===== src/rtl/uart_result_tx.sv =====
// uart_result_tx: converts a binary solver result to fixed-width, zero-padded
// ASCII decimal and sends it most significant digit first over an 8E1 UART
// line (start, 8 data bits LSB first, even parity, stop).
module uart_result_tx #(
   parameter int CLKS_PER_BIT = 1250,
   parameter int VAL_W        = 7,
   parameter int NUM_DIGITS   = 2
) (
   input  logic             sysclk,
   input  logic             rst_n,
   input  logic             start,
   input  logic [VAL_W-1:0] value,
   output logic             busy,
   output logic             done,
   output logic             uart_rxd_out
);

   localparam int BAUD_W = (CLKS_PER_BIT > 1) ? $clog2(CLKS_PER_BIT) : 1;
   localparam int DIG_W  = (NUM_DIGITS > 1) ? $clog2(NUM_DIGITS) : 1;

   localparam logic [BAUD_W-1:0] BAUD_LAST = BAUD_W'(CLKS_PER_BIT - 1);
   localparam logic [DIG_W-1:0]  DIG_LAST  = DIG_W'(NUM_DIGITS - 1);

   localparam logic [2:0] S_IDLE    = 3'd0;
   localparam logic [2:0] S_CONVERT = 3'd1;
   localparam logic [2:0] S_LOAD    = 3'd2;
   localparam logic [2:0] S_START   = 3'd3;
   localparam logic [2:0] S_DATA    = 3'd4;
   localparam logic [2:0] S_PARITY  = 3'd5;
   localparam logic [2:0] S_STOP    = 3'd6;
   localparam logic [2:0] S_DONE    = 3'd7;

   // 10^k for 0 <= k <= NUM_DIGITS; fixed loop bound keeps it synthesizable
   // when k is a runtime digit index.
   function automatic int pow10(input int k);
      int p;
      p = 1;
      for (int i = 0; i < NUM_DIGITS; i++) begin
         if (i < k) p = p * 10;
      end
      return p;
   endfunction

   // Decimal digit to ASCII, clamped to '9' so an out-of-range count can
   // never produce a non-digit character.
   function automatic logic [7:0] digit_ascii(input logic [3:0] d);
      logic [3:0] c;
      c = (d > 4'd9) ? 4'd9 : d;
      return 8'h30 + {4'h0, c};
   endfunction

   localparam int SAT_LIMIT = pow10(NUM_DIGITS);

   logic [2:0]        state;
   logic [BAUD_W-1:0] baud_cnt;
   logic [2:0]        bit_cnt;
   logic [DIG_W-1:0]  dig_idx;
   logic [3:0]        dig_cnt;
   logic [DIG_W-1:0]  char_idx;

   logic [VAL_W-1:0]  rem;
   logic [7:0]        digit_r [NUM_DIGITS];
   logic [7:0]        char_sr;
   logic              parity_r;

   logic [31:0]       rem_ext;
   logic [31:0]       cur_pow;
   logic [31:0]       sat_lim;
   logic              baud_end;

   assign rem_ext  = 32'(rem);
   assign cur_pow  = 32'(pow10(int'(dig_idx)));
   assign sat_lim  = 32'(SAT_LIMIT);
   assign baud_end = (baud_cnt == BAUD_LAST);

   // Control FSM, bit/baud counters and the registered serial line.
   always_ff @(posedge sysclk or negedge rst_n) begin
      if (!rst_n) begin
         state        <= S_IDLE;
         busy         <= 1'b0;
         done         <= 1'b0;
         uart_rxd_out <= 1'b1;
         baud_cnt     <= '0;
         bit_cnt      <= '0;
         dig_idx      <= '0;
         dig_cnt      <= '0;
         char_idx     <= '0;
      end else begin
         done <= 1'b0;
         case (state)
            S_IDLE: begin
               if (start) begin
                  state   <= S_CONVERT;
                  busy    <= 1'b1;
                  dig_idx <= DIG_LAST;
                  dig_cnt <= '0;
               end
            end
            S_CONVERT: begin
               if (rem_ext >= sat_lim) begin
                  state    <= S_LOAD;
                  char_idx <= DIG_LAST;
               end else if (rem_ext >= cur_pow) begin
                  dig_cnt <= dig_cnt + 4'd1;
               end else begin
                  dig_cnt <= '0;
                  if (dig_idx == '0) begin
                     state    <= S_LOAD;
                     char_idx <= DIG_LAST;
                  end else begin
                     dig_idx <= dig_idx - DIG_W'(1);
                  end
               end
            end
            S_LOAD: begin
               state        <= S_START;
               baud_cnt     <= '0;
               bit_cnt      <= '0;
               uart_rxd_out <= 1'b0;
            end
            S_START: begin
               if (baud_end) begin
                  baud_cnt     <= '0;
                  state        <= S_DATA;
                  uart_rxd_out <= char_sr[0];
               end else begin
                  baud_cnt <= baud_cnt + BAUD_W'(1);
               end
            end
            S_DATA: begin
               if (baud_end) begin
                  baud_cnt <= '0;
                  bit_cnt  <= bit_cnt + 3'd1;
                  if (bit_cnt == 3'd7) begin
                     state        <= S_PARITY;
                     uart_rxd_out <= parity_r;
                  end else begin
                     uart_rxd_out <= char_sr[1];
                  end
               end else begin
                  baud_cnt <= baud_cnt + BAUD_W'(1);
               end
            end
            S_PARITY: begin
               if (baud_end) begin
                  baud_cnt     <= '0;
                  state        <= S_STOP;
                  uart_rxd_out <= 1'b1;
               end else begin
                  baud_cnt <= baud_cnt + BAUD_W'(1);
               end
            end
            S_STOP: begin
               if (baud_end) begin
                  baud_cnt <= '0;
                  if (char_idx == '0) begin
                     state <= S_DONE;
                     done  <= 1'b1;
                     busy  <= 1'b0;
                  end else begin
                     char_idx <= char_idx - DIG_W'(1);
                     state    <= S_LOAD;
                  end
               end else begin
                  baud_cnt <= baud_cnt + BAUD_W'(1);
               end
            end
            S_DONE: begin
               state <= S_IDLE;
            end
            default: begin
               state <= S_IDLE;
            end
         endcase
      end
   end

   // Datapath: value latch, digit extraction, character and parity staging.
   always_ff @(posedge sysclk) begin
      case (state)
         S_IDLE: begin
            if (start) rem <= value;
         end
         S_CONVERT: begin
            if (rem_ext >= sat_lim) begin
               for (int i = 0; i < NUM_DIGITS; i++) begin
                  digit_r[i] <= digit_ascii(4'd9);
               end
            end else if (rem_ext >= cur_pow) begin
               rem <= rem - cur_pow[VAL_W-1:0];
            end else begin
               digit_r[dig_idx] <= digit_ascii(dig_cnt);
            end
         end
         S_LOAD: begin
            char_sr  <= digit_r[char_idx];
            parity_r <= ^digit_r[char_idx];
         end
         S_DATA: begin
            if (baud_end) char_sr <= {1'b0, char_sr[7:1]};
         end
         default: begin
         end
      endcase
   end

endmodule

===== config.mk =====
export PLATFORM = asap7
export DESIGN_NAME = uart_result_tx
export DESIGN_NICKNAME = d
export VERILOG_FILES = /design/src/rtl/uart_result_tx.sv
export SDC_FILE = /design/constraint.sdc
export NUM_CORES = 1
export LEC_CHECK = 0
export BUFFER_PORTS_ARGS = -buffer_cell BUFx3_ASAP7_75t_R
export CORE_ASPECT_RATIO = 0.75
export CORE_MARGIN = 1.2
export CORE_UTILIZATION = 49
export CORNER = BC
export CTS_CLUSTER_DIAMETER = 15
export CTS_CLUSTER_SIZE = 28
export DETAILED_ROUTE_END_ITERATION = 8
export PLACE_DENSITY = 0.69
export SYNTH_ARGS = -nofsm -noshare
export SYNTH_HDL_FRONTEND = slang
export SYNTH_SLANG_ARGS = --single-unit

===== constraint.sdc =====
# times in ps, capacitances in fF
create_clock -name sysclk -period 425 [get_ports sysclk]
set_input_delay 0 -clock sysclk [delete_from_list [all_inputs] [get_ports sysclk]]
set_output_delay 0 -clock sysclk [all_outputs]
set_load 1 [all_outputs]

==> After elaboration in Yosys (flattened, before gate mapping) <==
Memory sizes are Yosys's and may differ from the RTL's.
Cells that the tools add are included.
{ "word_totals": {"regBits": 42, "output_inout_bits": 3, "in_bits": 10, "word_cells": 122, "n_memories": 1, "ramBits": 14} }
{ "classes": {"reduce_logical": 18, "order_cmp": 4, "muxes": 59, "eq_ne": 21, "n_addsub": 7} }
{ "memory_table": {"columns": ["memory", "depth", "width", "rd", "rd_ports_with_merged_regs", "write_ports", "line", "text"], "rows": [
  ["digit_r", 2, 7, 1, 0, 2, "62", "logic [7:0] digit_r [NUM_DIGITS];"]
]} }
{ "ops": {"columns": ["operator", "count"], "rows": [
  ["two-way mux 3 bit", 11],
  ["two-way mux 7 bit", 4],
  ["two-way mux 1 bit", 27],
  ["case mux 3 bit (8 select lines)", 1],
  ["case mux 11 bit (2 select lines)", 1],
  ["two-way mux 4 bit", 5],
  ["inequality test 2 bit, second input constant", 10],
  ["AND reduction 4 bit", 5],
  ["case mux 8 bit (2 select lines)", 1],
  ["== test 3 bit, second input constant", 5],
  ["case mux 7 bit (2 select lines)", 1],
  ["adder 11 x 1 -> 11 bit, second input constant", 1],
  ["== test 11 bit, second input constant", 1],
  ["two-way mux 11 bit", 1],
  ["nonzero test 2 bit", 5],
  ["two-way mux 8 bit", 1],
  ["case mux 4 bit (2 select lines)", 1],
  ["AND reduction 8 bit", 1],
  ["parity 8 bit", 1],
  ["adder 6 x 4 -> 7 bit, first input constant", 1],
  ["greater-or-equal comparator 7 x 4 -> 1 bit", 1],
  ["greater-or-equal comparator 7 bit, second input constant", 1],
  ["OR reduction 7 bit", 1],
  ["subtractor 7 x 4 -> 7 bit", 1],
  ["16 further kinds", 21]
]} }

==> Logic depth before layout (Yosys ltp) <==
Gate-level depths: netlist (run 1).
{ "logic_depth": {"word_depth": 9, "depth_mapped": 8, "depth_no_buf": 5} }

==> Worst setup path after synthesis (run 1) <==
No wires, ideal clock.
{ "synth_path": {"path_type": "reg-to-reg", "start": "register state[1]", "end": "register baud_cnt[9]", "t_required_ps": 410.4, "setup_ps": 14.6, "n_path_buf": 2, "slack_ps": 221.6, "arrival_time_ps": 188.7, "stages_incl_launch_ff": 8, "synth_period_minus_slack_ps": 203.4, "path_cell_list": "DFFASRHQNx1 BUFx6f OR2x2 BUFx6f OAI21x1 OR5x1 XOR2x2 AND2x2"} }
{ "synth_via": {"elab_chain_cells": 3, "elab_cells_between_ends": 8, "cone_classes": "eq/ne (5); mux (1); reduce/logical (2)"} }
{ "synth_rtl": {"columns": ["element", "line", "text"], "rows": [
  ["start, declared", "54", "logic [2:0] state;"],
  ["start signal, assigned", "79", "state <= S_IDLE;"],
  ["start signal, assigned", "93", "state <= S_CONVERT;"],
  ["start signal, assigned", "101", "state <= S_LOAD;"],
  ["== test 3 bit / == test 3 x 2 -> 1 bit (equally long branches)", "90", "case (state)"],
  ["OR reduction 4 bit (no line)", null, null],
  ["case mux 11 bit (2 select lines) / nonzero test 2 bit (equally long branches)", null, null],
  ["end signal, assigned", "127", "baud_cnt <= baud_cnt + BAUD_W'(1);"],
  ["end signal, assigned", "141", "baud_cnt <= baud_cnt + BAUD_W'(1);"],
  ["end signal, assigned", "150", "baud_cnt <= baud_cnt + BAUD_W'(1);"],
  ["end, declared", "55", "logic [BAUD_W-1:0] baud_cnt;"]
]} }
Several ways; a longest one is shown, not always the timed one.
A chain may end at the register's enable or synchronous reset.

==> Worst setup path after layout (run 1) <==
{ "layout_path": {"start": "register state[1]", "end": "register state[2]"} }
{ "layout_via": {"elab_chain_cells": 3, "elab_cells_between_ends": 18, "cone_classes": "eq/ne (15); mux (1); reduce/logical (2)"} }
{ "layout_rtl": {"columns": ["element", "line"], "rows": [
  ["== test 3 x 1 -> 1 bit, or another cell as far along", "90"],
  ["inequality test 3 bit (no line) / inequality test 2 bit (equally long branches)", null],
  ["AND reduction 8 bit (no line)", null]
]} }
Several ways; a longest one is shown, not always the timed one.

==> results of run 1 <==
## power by group
part           internal (mW)  total, mW  switching, mW  leakage [nW]
clock                 0.0511      0.108         0.0568         0.745
combinational        0.00554     0.0115        0.00595          21.0
sequential             0.133      0.133              0          6.07
## metal layers
layer,vias to the layer above,wire length (µm),global-route usage
M7,-,0,0
M6,0,0,0
M5,0,11,0.0123
M4,11,57,0.0184
M3,128,330,0.117
M2,1674,346,0.181
M1,1190,-,-
## per-stage QoR
step	worst slack [ps]	instance area [µm²]	utilization
floorplan	222	43.2	-
global placement	187	44.5	0.534
detailed placement	183	44.5	0.534
CTS	180	46.8	0.562
global route	172	46.8	0.562
finish	179	46.8	0.562
## layout make-up
class	count	area (µm²)	area share
multi-input cells	219	22.7	0.486
flip-flops and latches	48	16.3	0.348
repair buffers	31	2.43	0.0521
well taps	58	1.69	0.0362
inverters	35	1.56	0.0334
tie cells	26	1.14	0.0243
clock buffers	7	0.860	0.0184
clock inverters	1	0.0729	0.00156
## worst register-to-register path, stage delays in order, from the launching register on
cell and delay, ps:
DFFASRHQNx1 75, NAND2x2 27, OR2x2 41, OR3x1 47, NAND3x1 24, OA21x2 20
## placed cells by master (no fill, tap or decap), types with 3 or more instances in the layout
master       count
OR5x1            4
XOR2x2           3
INVx1           34
BUFx2           19
XNOR2x2          4
AND2x2          23
AO32x1          10
OR2x2            7
OAI22x1          5
AND3x1          21
NOR2x1          14
OA21x2          16
AO221x1          4
AND4x1           5
AO22x1           5
OR4x1            3
AO31x2           3
DFFASRHQNx1     26
BUFx4            5
AOI21x1          8
DFFHQNx1        22
OAI21x1          9
NAND2x1         16
AND5x1           5
OR3x1           12
BUFx3           12
AO21x1          34
TIEHIx1         26
## cell usage after synthesis (2+ instances only)
master / n
AO21x1: 34
INVx1: 34
DFFASRHQNx1: 26
AND2x2: 23
DFFHQNx1: 22
AND3x1: 21
NAND2x1: 16
OA21x2: 16
NOR2x1: 14
OR3x1: 12
AO32x1: 10
OAI21x1: 9
AOI21x1: 8
OR2x2: 7
AND4x1: 5
AND5x1: 5
AO22x1: 5
BUFx2: 5
BUFx6f: 5
OAI22x1: 5
AO221x1: 4
BUFx3: 4
OR5x1: 4
XNOR2x2: 4
AO31x2: 3
OR4x1: 3
XOR2x2: 3
AOI22x1: 2
## state kept, by name (all words and copies together) (netlist names)
register      cells
state             3
uart_rxd_out      1
rem               7
dig_idx           1
baud_cnt         11
parity_r          1
digit_r           8
char_sr           6
char_idx          1
dig_cnt           4
bit_cnt           3
done              1
busy              1
## kinds of logic after synthesis
group	share of synthesized area
XOR/XNOR	0.0308
AO/OA/AOI/OAI	0.258
flip-flops	0.387
buffers and inverters	0.0714
other	0.00104
AND/OR/NAND/NOR	0.252
## how the worst max path moves through the flow
stage	startpoint	end	slack [ps]
final	state[1]	state[2]	179
after CTS	state[1]	state[2]	180
after floorplan	state[1]	baud_cnt[9]	222
after detailed placement	state[1]	state[2]	183
after global placement	state[1]	state[2]	187
after global routing	state[1]	state[2]	172
==> metrics.cfg, run 1 <==
[placed_design]
gp_congestion = 0.571
port_buffers = 12
post-dp-hpwl_um = 541
placed_cells = 398

[clocking]
path_clk_slew_ps = 21
clk_path_buf_depth = 2
cts_setup_buffers = 0
cts_tree = done
ctsResizeCount = 0
htree_levels = 2
clk_latency_ps = 44
cts_hold_buf = 19
clockRootBuffer = BUFx4
clock-sinks = 48
numCtsBuffers = 5

[grt]
grt_max_degree = 27
gr-usage-all-layers = 0.0671
grt_pass1_vias = 2681
grt_first_pass_wirelength_mm = 1.24
grt_remaining_overflow = 0

[worst_setup_path]
worstPathArrival_ps = 276
slowest_delay_ps = 75
reg2reg_from = state[1]
start_kind = flip-flop
reg2reg_depth = 5
path_cells = NAND2x2 -> OR2x2 -> OR3x1 -> NAND3x1 -> OA21x2
crit_family = simple AND/OR/NAND/NOR gates
slowest_stage = DFFASRHQNx1
cp_max_fo = 18
cp.depth = 5
path_buf_inv = 0
path_class = reg -> reg
reg2reg_slack_ps = 179
worstSetupEndpointType = flip-flop
r2r-end = state[2]
required_ps = 455

[yosys]
synth.top_cell.area_share = 0.234
synthFlopType = DFFASRHQNx1
post_synth.cell_area_avg_um2 = 0.133
synthArstFlopShare = 0.542
syn_inst = 317
ys_top_cells_by_area = DFFASRHQNx1 23%, DFFHQNx1 15%, AO21x1 7.1%, AND2x2 4.8%, AND3x1 4.4%
synth_area_leader_cell = DFFASRHQNx1
synth_cell_types = 36
ys_ff_latch = 48
yosys_warnings = 1
netlist_area_um2 = 42.1
ys_seq_area_frac = 0.387

[cells_and_area]
fill_cells = 471
finalNetCount = 376
drive_gt1_frac = 0.270
area_growth_pct = 11.2
final_cell_count_no_fill = 425
insertedDiodeCount = 0

[drt]
via_per_inst = 7.07
detail-route-antenna-nets = 0
drc_errors = 0
num_vias = 3003
dr.pass1.iters = 4
drt-wirelength-per-cell_um = 1.75
drt_iter0_markers = 100
wirelength_um = 745

[worst_hold_path]
holdCritPathClass = in -> async

[power]
leakagePower_nw = 27.9
ir_drop_mv = 2.06
power_density_mw_per_mm2 = 5410
power_mw = 0.253

[sta]
fmax_ghz = 4.07
rsz0062_at_grt = no
slew_headroom = 0.703
tns_ps = 0
finClkSkew_ps = 3.14
worstMarginPinSlew_ps = 95.2
whs_ps = -0.258
hold_viol = 1
finalCriticalPeriod_ps = 246
period_share = 0.578
finalSetupViolations = 0
slew_violations = 0

[job]
max_cap_violations = 0

[die]
io_pins = 13
rows = 29
die_h_um = 10.4
die_area_um2 = 137
core_um2 = 83.3
start_util = 0.505
dieWidth_um = 13.1

[status]
status = finished with violations
violations = negative hold slack

Note: power is estimated with default switching activity, not from simulation.
==> run 2: changes to the inputs <==
==> constraint.sdc (replaced) <==
# times in ps, capacitances in fF
create_clock -name sysclk -period 240 [get_ports sysclk]
set_input_delay 0 -clock sysclk [delete_from_list [all_inputs] [get_ports sysclk]]
set_output_delay 0 -clock sysclk [all_outputs]
set_load 1 [all_outputs]
==> metrics.cfg, run 2 (synthesis results as in run 1) <==
[status]
status = finished with violations
violations = negative hold slack

[grt]
grt_max_degree = 27  ; unchanged
grt_pass1_vias = 2686  ; +0.19%
grt_first_pass_wirelength_mm = 1.22  ; -1.1%
gr-usage-all-layers = 0.0666  ; -0.000507
grt_remaining_overflow = 0  ; unchanged

[sta]
whs_ps = -3.91  ; -3.66 ps
finalCriticalPeriod_ps = 223  ; -22.6 ps
worstMarginPinSlew_ps = 103  ; +7.49 ps
slew_violations = 0  ; unchanged
tns_ps = 0  ; unchanged
slew_headroom = 0.679  ; -0.0234
finClkSkew_ps = 3.16  ; +0.0131 ps
period_share = 0.929  ; +0.351
hold_viol = 3  ; +2
fmax_ghz = 4.48  ; +10%
finalSetupViolations = 0  ; unchanged
rsz0062_at_grt = no

[power]
power_mw = 0.418  ; +65%
netSwitchingFraction = 0.273  ; +0.0251
p_int_mw = 0.304  ; +60%
leakagePower_nw = 28.5  ; +2.3%
power_switching_mw = 0.114  ; +82%
comb_power_share = 0.049  ; +0.004
power_density_mw_per_mm2 = 8850  ; +64%
clkPwrFrac = 0.386  ; -0.041
ir_drop_mv = 3.77  ; +83%
seq_power_share = 0.566  ; +0.038

[worst_setup_path]
required_ps = 271  ; -184 ps
worstSetupEndpointType = flip-flop
start_kind = flip-flop
worstPathArrival_ps = 254  ; -22 ps
cp_max_fo = 10  ; -8
path_class = reg -> reg

[cells_and_area]
drive_gt1_frac = 0.283  ; +0.0137
multi_input_area_um2 = 22.7  ; unchanged
final_cell_count_no_fill = 432  ; +1.6%
largest_register_ffs = 11  ; unchanged
area_growth_pct = 12.2
insertedDiodeCount = 0  ; unchanged
largest-register = baud_cnt
reg_top3 = baud_cnt x11, digit_r x8, rem x7
fill_cells = 435  ; -7.6%
finalNetCount = 383  ; +1.9%
seqCellArea_um2 = 16.3  ; unchanged
mostFrequentLayoutCells = 34 x INVx1, 34 x AO21x1, 26 x DFFASRHQNx1, 26 x TIEHIx1, 23 x AND2x2

[die]
start_util = 0.505  ; unchanged
rows = 29  ; unchanged
dieWidth_um = 13.1  ; unchanged
io_pins = 13  ; unchanged
core_um2 = 83.3  ; unchanged
die_area_um2 = 137  ; unchanged
die_h_um = 10.4  ; unchanged

[clocking]
htree_levels = 2  ; unchanged
cts_tree = done
clock-sinks = 48  ; unchanged
cts_setup_buffers = 0  ; unchanged
numCtsBuffers = 5  ; unchanged
ctsResizeCount = 0  ; unchanged
path_clk_slew_ps = 21  ; about the same
clockRootBuffer = BUFx4
clk_latency_ps = 44  ; about the same
clk_path_buf_depth = 2  ; unchanged

[job]
max_cap_violations = 0  ; unchanged

[drt]
dr.pass1.iters = 4  ; unchanged
drt_iter0_markers = 125  ; +25%
wl_m2_um = 339  ; -2.0%
detail-route-antenna-nets = 0  ; unchanged
via_per_inst = 7.11  ; +0.64%
wl_m3_um = 319  ; -3.3%
wirelength_um = 737  ; -1.1%
drt-wirelength-per-cell_um = 1.71  ; -2.7%
drc_errors = 0  ; unchanged
num_vias = 3072  ; +2.3%
wl_m4_um = 67  ; +18%

[placed_design]
post-dp-hpwl_um = 541  ; about the same
port_buffers = 12  ; unchanged
gp_congestion = 0.587  ; +2.7%
placed_cells = 405  ; +1.8%

[worst_hold_path]
holdCritPathClass = in -> async

run 2: repair_timing:
action | 4_1_cts | 5_1_grt
setup endpoints to repair | 0 | 0
hold buffers | 19 | 0
endpoints found under the hold margin | 34 | 0
run 2: final cells by class:
class,instances,area share
clock buffers,5,0.0108
clock inverters,3,0.00494
inverters,35,0.0331
multi-input cells,219,0.482
flip-flops and latches,48,0.345
well taps,58,0.0358
tie cells,26,0.0241
repair buffers,38,0.0646
run 2: critical path, stage by stage, from the launching register on:
cell,delay [ps]
DFFASRHQNx1,70
NAND2x2,33
OAI21x1,30
OR5x1,37
XOR2x2,25
AND2x2,14
run 2: path summary, 6_finish.rpt:
check                      cells past startpoint            end     startpoint  slack, ps
min in group sysclk                            5         rem[4]       value[4]          3
max reg2reg                                    5    baud_cnt[9]       state[2]         17
min reg2reg                                    1  digit_r[0][0]  digit_r[0][0]         35
max in group asynchronous                      4   uart_rxd_out          rst_n        190
max                                            5    baud_cnt[9]       state[2]         17
min                                            4     dig_cnt[1]          rst_n         -4
run 2: metrics by stage:
step / hold WS (ps) / utilization / cell area, µm² / worst slack (ps)
CTS: 0.106 / 0.567 / 47.2 / 18.0
floorplan: -25.8 / - / 43.2 / 36.6
global placement: 6.32 / 0.541 / 45.1 / 23.6
global route: 1.82 / 0.567 / 47.2 / 10.2
finish: -3.91 / 0.567 / 47.2 / 16.9
detailed placement: 7.14 / 0.541 / 45.1 / 19.5
run 2: routing by layer:
layer / vias to the layer above / GRT usage / share of wire
M4: 11 / 0.0184 / 0.091
M1: 1203 / - / -
M3: 170 / 0.112 / 0.43
M7: - / 0 / 0
M6: 0 / 0 / 0
M5: 0 / 0.0132 / 0.014
M2: 1688 / 0.185 / 0.46
run 2: power by group through the flow:
stage | logic, mW | clock network (mW) | registers [mW]
floorplan | 0.00591 | 0 | 0.245
global placement | 0.0137 | 0 | 0.245
detailed placement | 0.0138 | 0 | 0.245
CTS | 0.0201 | 0.166 | 0.236
global route | 0.0216 | 0.173 | 0.236
finish | 0.0203 | 0.161 | 0.236
